===== src/rtl/addsub_nibble_sched.sv =====
// Round-robin shared nibble-serial WIDTH-bit add/sub engine for N_REQ requesters.
// Optional saturation of rsp_s on signed overflow: define ADDSUB_SAT_EN.
//
// state  | meaning
// S_IDLE | waiting for a request; grant and operand capture happen here
// S_BUSY | one 4-bit slice per cycle, LSB nibble first, carry kept in r_carry
// S_DONE | response presented, held until rsp_ready
module addsub_nibble_sched #(
  parameter int WIDTH = 16,
  parameter int N_REQ = 2,
  parameter int ID_W  = 1
) (
  input  logic                   clk,
  input  logic                   rst_n,
  input  logic [N_REQ-1:0]       req_valid,
  output logic [N_REQ-1:0]       req_ready,
  input  logic [WIDTH*N_REQ-1:0] req_a,
  input  logic [WIDTH*N_REQ-1:0] req_b,
  input  logic [N_REQ-1:0]       req_sub,
  output logic                   rsp_valid,
  input  logic                   rsp_ready,
  output logic [ID_W-1:0]        rsp_id,
  output logic [WIDTH-1:0]       rsp_s,
  output logic                   rsp_cout,
  output logic                   rsp_ovf
);

  localparam int N_NIB = WIDTH / 4;
  localparam int CNT_W = (N_NIB > 1) ? $clog2(N_NIB) : 1;

  typedef enum logic [1:0] {S_IDLE, S_BUSY, S_DONE} state_t;

  state_t           r_state;
  logic [ID_W-1:0]  r_ptr;
  logic [ID_W-1:0]  r_id;
  logic [WIDTH-1:0] r_a;
  logic [WIDTH-1:0] r_b;
  logic [WIDTH-1:0] r_acc;
  logic             r_carry;
  logic [CNT_W-1:0] r_cnt;

  logic             w_gnt_vld;
  logic [ID_W-1:0]  w_gnt;
  logic [ID_W-1:0]  w_ptr_nxt;
  logic [WIDTH-1:0] w_op_a;
  logic [WIDTH-1:0] w_op_b;
  logic             w_op_sub;
  logic [3:0]       w_lo;
  logic [4:0]       w_slice;
  logic             w_ovf;
  logic [WIDTH-1:0] w_res;
  logic [WIDTH-1:0] w_s_final;

  // Scan upward from the pointer with wrap; first valid requester wins.
  always_comb begin
    int j;
    j         = 0;
    w_gnt_vld = 1'b0;
    w_gnt     = '0;
    for (int k = 0; k < N_REQ; k++) begin
      j = int'(r_ptr) + k;
      if (j >= N_REQ) j = j - N_REQ;
      if (!w_gnt_vld && req_valid[j]) begin
        w_gnt_vld = 1'b1;
        w_gnt     = ID_W'(j);
      end
    end
  end

  assign req_ready = (r_state == S_IDLE && w_gnt_vld) ? (N_REQ'(1) << w_gnt) : '0;
  assign w_ptr_nxt = (w_gnt == ID_W'(N_REQ - 1)) ? '0 : w_gnt + ID_W'(1);
  assign w_op_a    = req_a[int'(w_gnt)*WIDTH +: WIDTH];
  assign w_op_b    = req_b[int'(w_gnt)*WIDTH +: WIDTH];
  assign w_op_sub  = req_sub[w_gnt];

  // The 3-bit partial sum exposes the carry into the slice MSB for overflow.
  assign w_lo    = {1'b0, r_a[2:0]} + {1'b0, r_b[2:0]} + {3'b0, r_carry};
  assign w_slice = {1'b0, r_a[3:0]} + {1'b0, r_b[3:0]} + {4'b0, r_carry};
  assign w_ovf   = w_lo[3] ^ w_slice[4];
  assign w_res   = WIDTH'({w_slice[3:0], r_acc} >> 4);

`ifdef ADDSUB_SAT_EN
  // Wrapped MSB set means the true result was positive, and vice versa.
  assign w_s_final = w_ovf ? {~w_res[WIDTH-1], {(WIDTH-1){w_res[WIDTH-1]}}} : w_res;
`else
  assign w_s_final = w_res;
`endif

  always_ff @(posedge clk or negedge rst_n) begin
    if (!rst_n) begin
      r_state   <= S_IDLE;
      r_ptr     <= '0;
      r_id      <= '0;
      r_a       <= '0;
      r_b       <= '0;
      r_acc     <= '0;
      r_carry   <= 1'b0;
      r_cnt     <= '0;
      rsp_valid <= 1'b0;
      rsp_id    <= '0;
      rsp_s     <= '0;
      rsp_cout  <= 1'b0;
      rsp_ovf   <= 1'b0;
    end else begin
      case (r_state)
        S_IDLE: begin
          if (w_gnt_vld) begin
            r_a     <= w_op_a;
            r_b     <= w_op_b ^ {WIDTH{w_op_sub}};
            r_carry <= w_op_sub;
            r_id    <= w_gnt;
            r_ptr   <= w_ptr_nxt;
            r_cnt   <= CNT_W'(N_NIB - 1);
            r_state <= S_BUSY;
          end
        end
        S_BUSY: begin
          r_a     <= r_a >> 4;
          r_b     <= r_b >> 4;
          r_carry <= w_slice[4];
          r_acc   <= w_res;
          if (r_cnt == '0) begin
            rsp_s     <= w_s_final;
            rsp_cout  <= w_slice[4];
            rsp_ovf   <= w_ovf;
            rsp_id    <= r_id;
            rsp_valid <= 1'b1;
            r_state   <= S_DONE;
          end else begin
            r_cnt <= r_cnt - CNT_W'(1);
          end
        end
        S_DONE: begin
          if (rsp_ready) begin
            rsp_valid <= 1'b0;
            r_state   <= S_IDLE;
          end
        end
        default: r_state <= S_IDLE;
      endcase
    end
  end

endmodule

===== config.mk =====
export PLATFORM = asap7
export DESIGN_NAME = addsub_nibble_sched
export DESIGN_NICKNAME = d
export VERILOG_FILES = /design/src/rtl/addsub_nibble_sched.sv
export SDC_FILE = /design/constraint.sdc
export NUM_CORES = 1
export LEC_CHECK = 0
export BUFFER_PORTS_ARGS = -buffer_cell BUFx2_ASAP7_75t_R
export CORE_ASPECT_RATIO = 1.25
export CORE_MARGIN = 1.5
export CORE_UTILIZATION = 52
export CORNER = TC
export CTS_BUF_LIST = BUFx8_ASAP7_75t_R
export CTS_CLUSTER_DIAMETER = 30
export DETAILED_ROUTE_END_ITERATION = 10
export PLACE_DENSITY = 0.89
export SLEW_MARGIN = 10
export SYNTH_ARGS = -nofsm -noshare
export SYNTH_HDL_FRONTEND = slang
export SYNTH_SLANG_ARGS = --single-unit

===== constraint.sdc =====
# times in ps, capacitances in fF
create_clock -name clk -period 290 [get_ports clk]
set_input_delay 14.5 -clock clk [delete_from_list [all_inputs] [get_ports clk]]
set_output_delay 14.5 -clock clk [all_outputs]
set_load 0.5 [all_outputs]

==> results of run 1 <==
==> metal layers <==
layer | GRT usage | vias up | part of all wire
M1 | - | 1619 | -
M2 | 0.1453 | 2258 | 0.29
M3 | 0.1622 | 331 | 0.51
M4 | 0.03243 | 62 | 0.14
M5 | 0.03187 | 2 | 0.053
M6 | 0 | 0 | 0
M7 | 0 | - | 0
==> cell usage after synthesis (all sizes together), types with 17 or more instances <==
library cell	number	area, um2
AND3	29	2.537
AO21	45	3.937
BUF	34	2.726
DFFASRHQN	71	26.91
INV	48	2.100
NAND2	24	2.100
OA21	17	1.735
OA211	18	2.100
XOR2	32	5.132
==> worst paths after layout <==
path | from | to | slack, ps | depth (start not counted)
setup / recovery | r_a[0] | rsp_s[15] | -26 | 9
hold / removal | req_a[19] | r_a[3] | 0.5 | 4
setup reg to reg | r_a[0] | rsp_s[15] | -26 | 9
hold reg to reg | r_a[1] | r_a[1] | 57 | 1
max in group asynchronous | rst_n | r_acc[9] | 189 | 3
min in group asynchronous | rst_n | rsp_s[0] | 1 | 2
==> layout by cell type (no fill, tap or decap) <==
cell type / Yosys / layout
INVx3: 0 / 2
AOI21x1: 12 / 12
AND3x1: 29 / 29
AO32x1: 4 / 4
BUFx6f: 3 / 4
INVx4: 0 / 2
BUFx2: 29 / 107
BUFx8: 0 / 11
DFFASRHQNx1: 71 / 71
OAI22x1: 12 / 12
OAI21x1: 2 / 2
AOI211x1: 12 / 12
AO221x1: 12 / 12
TIEHIx1: 1 / 71
XOR2x2: 32 / 32
OA21x2: 17 / 17
AND2x4: 1 / 2
AND4x1: 1 / 1
XNOR2x2: 3 / 3
INVx2: 0 / 3
INVx1: 48 / 46
BUFx3: 2 / 16
FAx1: 3 / 3
NAND2x1: 24 / 24
OA211x2: 18 / 18
NOR2x1: 3 / 3
MAJx2: 2 / 2
AND2x2: 5 / 4
AO21x1: 45 / 45
OR2x2: 2 / 2
OR3x1: 2 / 2
==> what timing repair did <==
action                     in CTS  in global routing
gates resized for setup         1                  2
setup buffers                   1                  0
cloned                          0                  0
hold buffers                   15                  0
hold endpoints to repair       45                  0
pin swaps                       0                  2
setup endpoints to repair       5                  6
==> state kept, by name, indices dropped and copies added (netlist names), 2 cells and up <==
register,count
r_a,16
r_b,16
rsp_s,16
r_acc,12
r_cnt,2
r_state,2
==> where the power goes <==
part	switching, mW	total [mW]	internal, mW
Clock	0.107	0.242	0.135
Sequential	0.0973	0.601	0.503
Combinational	0.431	0.868	0.437
==> per-stage QoR <==
stage	setup WS [ps]	hold WS [ps]	setup TNS, ps
floorplan	-17.57	-6.663	-19.84
CTS	-21.10	0.5065	-41.73
finish	-25.90	0.5245	-72.42
global placement	-13.17	43.49	-18.47
detailed placement	-21.17	43.72	-42.95
global route	-33.40	0.3678	-105.4
==> worst max-delay path: stages, from the launching register on <==
cell	delay, ps
DFFASRHQNx1	66
INVx2	16
FAx1	18
INVx1	18
FAx1	31
FAx1	40
XNOR2x2	43
XNOR2x2	30
AND2x2	20
AO21x1	16
==> layout make-up <==
cell class              instances  area [um2]  share of cell area
multi-input cells             241       27.95              0.3742
flip-flops and latches         71       26.91              0.3603
well taps                      86       2.508             0.03357
clock buffers                  11       1.925             0.02577
inverters                      48       2.129             0.02850
clock inverters                 5      0.3791            0.005075
repair buffers                127       9.783              0.1310
tie cells                      71       3.106             0.04158
==> cells by family (layout without fill, tap and decap cells) <==
kind of cell | Yosys count | count (layout) | synth area share
AOI/OAI and AO/OA | 134 | 134 | 0.2592
buffers and inverters | 82 | 191 | 0.08087
DFF | 71 | 71 | 0.4510
and+or+nand+nor | 67 | 67 | 0.09944
xor gates and xnor gates | 35 | 35 | 0.09406
adders and majority gates | 5 | 5 | 0.01466
other | 1 | 71 | 0.0007330
==> impl_metrics.tcl, run 1 <==
set metrics [dict create \
    arrival_ps 351 \
    violations "negative setup slack" \
    syn_area_um2 59.68 \
    worstSetupPathType "flop to flop" \
    numCtsBuffers 9 \
    place.gp.congestion 0.5561 \
    hold_viol_final 0 \
    cts_buffer_depth 2 \
    ir_drop_uv 10400 \
    relSlewSlack 0.5328 \
    fin_nets 643 \
    synth_seq_area_share 0.4510 \
    fillCellCount 481 \
    final_cell_count_no_fill 660 \
    dp_hpwl_um 921.1 \
    area_delta_synth_final_pct 25.16 \
    dr.pass1.iters 4 \
    grt_usage 0.07615 \
    cts_sinks 71 \
    setup-violations-final 5 \
    async_flop_share 1.000 \
    drv_cap 0 \
    grt_max_degree 40 \
    chipWidth_um 12.58 \
    ant_nets 0 \
    drive_gt1_frac 0.3920 \
    end_kind "flop" \
    worst_pin_slew_ps 149.5 \
    avgSynthCellArea_um2 0.1511 \
    initial_core_util 0.5378 \
    utilization 0.6731 \
    status "finished, violations left" \
    slew_viol_final 0 \
    rsz0062_at_grt "true" \
    min_path_type "input port to flop" \
    wl_m4_um 167 \
    power.density_nw_per_um2 22900 \
    yosysUniqueCellTypes 27 \
    critPathRequiredTime_ps 325 \
    finClkSkew_ps 2.846 \
    rows 43 \
    cts_tree "built" \
    place_inst 628 \
    wl_per_cell_um 1.821 \
    cp_max_fo 2 \
    core_area_um2 111.0 \
    setup_ws_ps -25.90 \
    dr_total_vias 4272 \
    grt_first_pass_wirelength_um 1903 \
    totalPowerFinal_mw 1.710 \
    routed_wl_um 1202 \
    finalInstanceArea_um2 74.69 \
    overflow 0 \
    synth-seq-cells 71 \
    p_leak_nw 48.40 \
    m2_length_um 351 \
    clkTransAtPathRegs_ps 16 \
    m3_wirelength_um 618 \
    fp.dieArea_um2 188.4 \
    placed_cell_area_um2 71.12 \
    synth-main-ff-cell "DFFASRHQNx1" \
    insertion_delay_ps 53 \
    critPathLaunchType "flop" \
    period_share 1.089 \
    first_iter_violations 151 \
    drc 0 \
    clock_tree.root_cell "BUFx8" \
    io_buffers 92 \
    die_y_um 14.98 \
    finalCriticalPeriod_ps 315.9 \
    synth_warnings 1 \
    max_freq_mhz 3166 \
    routed_via_density 6.473 \
    grt_pass1_vias 4090 \
    postSynthCellCount 395 \
    htree_num_levels 3 \
    diodes 0 \
    io_pins 93 \
]
(Power assumes the default switching activity.)
==> run 2, diff against run 1 <==
==> constraint.sdc (replaced) <==
# times in ps, capacitances in fF
create_clock -name clk -period 270 [get_ports clk]
set_input_delay 13.5 -clock clk [delete_from_list [all_inputs] [get_ports clk]]
set_output_delay 13.5 -clock clk [all_outputs]
set_load 0.5 [all_outputs]
==> run 2 against run 1 <==
  * The run ends with negative hold slack, negative setup slack unresolved
  * First-iteration DRC count is 15% lower
  * Largest cell class unchanged
  * Global-route usage is 0.19 points higher
  * Via count is 1.7% higher
  * Setup slack worse by 25 ps
  * Critical path type unchanged
  * Combinational power is 9.1% higher
  * Power is 6.3% higher
  * Final cell count is 1.4% higher
==> impl_metrics.tcl, run 2 (same netlist as run 1, synthesis figures left out) <==
set metrics [dict create \
    status "finished, violations left" \
    violations "negative hold slack, negative setup slack" \
    grt_pass1_vias 4193 \
    fillCellCount 506 \
    core_area_um2 111.0 \
    worst_pin_slew_ps 111.2 \
    use_m3 0.1684 \
    critPathLaunchType "flop" \
    cts_buffer_depth 2 \
    period_share 1.187 \
    cts_tree "built" \
    cts_sinks 71 \
    p_leak_nw 49.15 \
    initial_core_util 0.5378 \
    arrival_ps 368 \
    pwr-share-seq 0.353 \
    ir_drop_uv 11030 \
    holdWs_ps -2.987 \
    m2_length_um 375 \
    fp.dieArea_um2 188.4 \
    regArea_um2 26.91 \
    setup_ws_ps -50.52 \
    grtUsagem2 0.1512 \
    wl_m4_um 145 \
    worst-r2r-setup-slack_ps -51 \
    utilization 0.6776 \
    drive_gt1_frac 0.3997 \
    die_y_um 14.98 \
    drc 0 \
    max_freq_mhz 3120 \
    power.density_nw_per_um2 24180 \
    critPathRequiredTime_ps 317 \
    clkTransAtPathRegs_ps 15 \
    p_int_mw 1.150 \
    place.gp.congestion 0.5423 \
    timing.setup.tns_ps -203.1 \
    gr-usage-m4 0.03202 \
    finalCriticalPeriod_ps 320.5 \
    m3_wirelength_um 641 \
    reg.largest.list "r_a (16), r_b (16), rsp_s (16)" \
    diodes 0 \
    dr_total_vias 4343 \
    routed_wl_um 1211 \
    setup-violations-final 6 \
    finClkSkew_ps 3.799 \
    fin_nets 655 \
    first_iter_violations 129 \
    multi_input_area_um2 27.89 \
    numCtsBuffers 9 \
    io_pins 93 \
    wl_per_cell_um 1.810 \
    overflow 0 \
    mostFrequentLayoutCell "BUFx2" \
    swShare 0.3674 \
    grt_max_degree 34 \
    rsz0062_at_grt "true" \
    ant_nets 0 \
    area_delta_synth_final_pct 26.00 \
    hold_viol_final 15 \
    pwr-share-clk 0.126 \
    cp_max_fo 2 \
    chipWidth_um 12.58 \
    combinationalPowerShare 0.521 \
    insertion_delay_ps 54 \
    clock_tree.root_cell "BUFx8" \
    rows 43 \
    relSlewSlack 0.6525 \
    drv_cap 0 \
    worstSetupPathType "flop to flop" \
    end_kind "flop" \
    dr.pass1.iters 3 \
    slew_viol_final 0 \
    io_buffers 92 \
    htree_num_levels 3 \
    grt_usage 0.07804 \
    busiest_layer "M3" \
    grt_first_pass_wirelength_um 1964 \
    min_path_type "input port to async pin" \
    final_cell_mix "BUFx2 (108), DFFASRHQNx1 (71), TIEHIx1 (71), INVx1 (47), AO21x1 (45)" \
    routed_via_density 6.492 \
    dp_hpwl_um 946.3 \
    p_sw_uw 667.8 \
]
==> run 2: per-stage QoR <==
step | hold slack [ps] | total power [mW] | setup WS (ps) | cell area [um2] | instances
6_report | -2.987 | 1.818 | -50.52 | 75.19 | 669
3_3_place_gp | 37.38 | 1.551 | -35.37 | 71.53 | 634
3_5_place_dp | 37.47 | 1.576 | -46.27 | 71.53 | 634
5_1_grt | 0.1327 | 1.888 | -60.90 | 75.19 | 669
4_1_cts | 0.4756 | 1.809 | -49.81 | 74.64 | 663
2_1_floorplan | -7.663 | 1.393 | -37.57 | 62.74 | 465
==> run 2: routing by layer <==
| layer | vias up | part of all wire |
|---|---|---|
| M2 | 2331 | 0.31 |
| M6 | 0 | 0 |
| M5 | 0 | 0.040 |
| M7 | - | 0 |
| M1 | 1641 | - |
| M3 | 320 | 0.53 |
| M4 | 51 | 0.12 |
==> run 2: layout make-up <==
class / count / share of cell area
Sequential cell: 71 / 0.3580
Timing Repair Buffer: 139 / 0.1427
Clock inverter: 3 / 0.002133
Multi-Input combinational cell: 241 / 0.3710
Clock buffer: 10 / 0.02327
Tie cell: 71 / 0.04130
Inverter: 48 / 0.02831
Tap cell: 86 / 0.03335
==> run 2: worst max-delay path, stage by stage (launching register included) <==
cell,delay (ps)
DFFASRHQNx1,64
INVx2,13
FAx1,25
INVx1,19
FAx1,40
FAx1,37
XNOR2x2,38
XNOR2x2,36
AND2x2,20
AO21x1,22
==> run 2: path summary, 6_finish.rpt <==
kind                              endpoint  depth (start not counted)       from
min in group clk                r_state[1]                          4  rsp_ready
worst min-delay path              rsp_s[3]                          3      rst_n
worst max-delay path             rsp_s[15]                          9     r_a[0]
worst max register to register   rsp_s[15]                          9     r_a[0]
worst min register to register      r_a[4]                          1     r_a[4]
max in group asynchronous          r_b[12]                          3      rst_n
==> run 2: power groups by stage <==
stage	clock, mW	sequential [mW]	combinational (mW)
floorplan	0	0.631	0.762
global placement	0	0.644	0.907
detailed placement	0	0.649	0.926
CTS	0.230	0.643	0.937
global route	0.240	0.650	0.998
finish	0.230	0.641	0.947
==> run 2: what timing repair did <==
action / CTS / global route
pin swaps: 1 / 1
setup buffers: 1 / 5
gates resized for setup: 1 / 2
hold buffers: 15 / 1
endpoints found under the setup margin: 8 / 8
hold endpoints to repair: 38 / 1
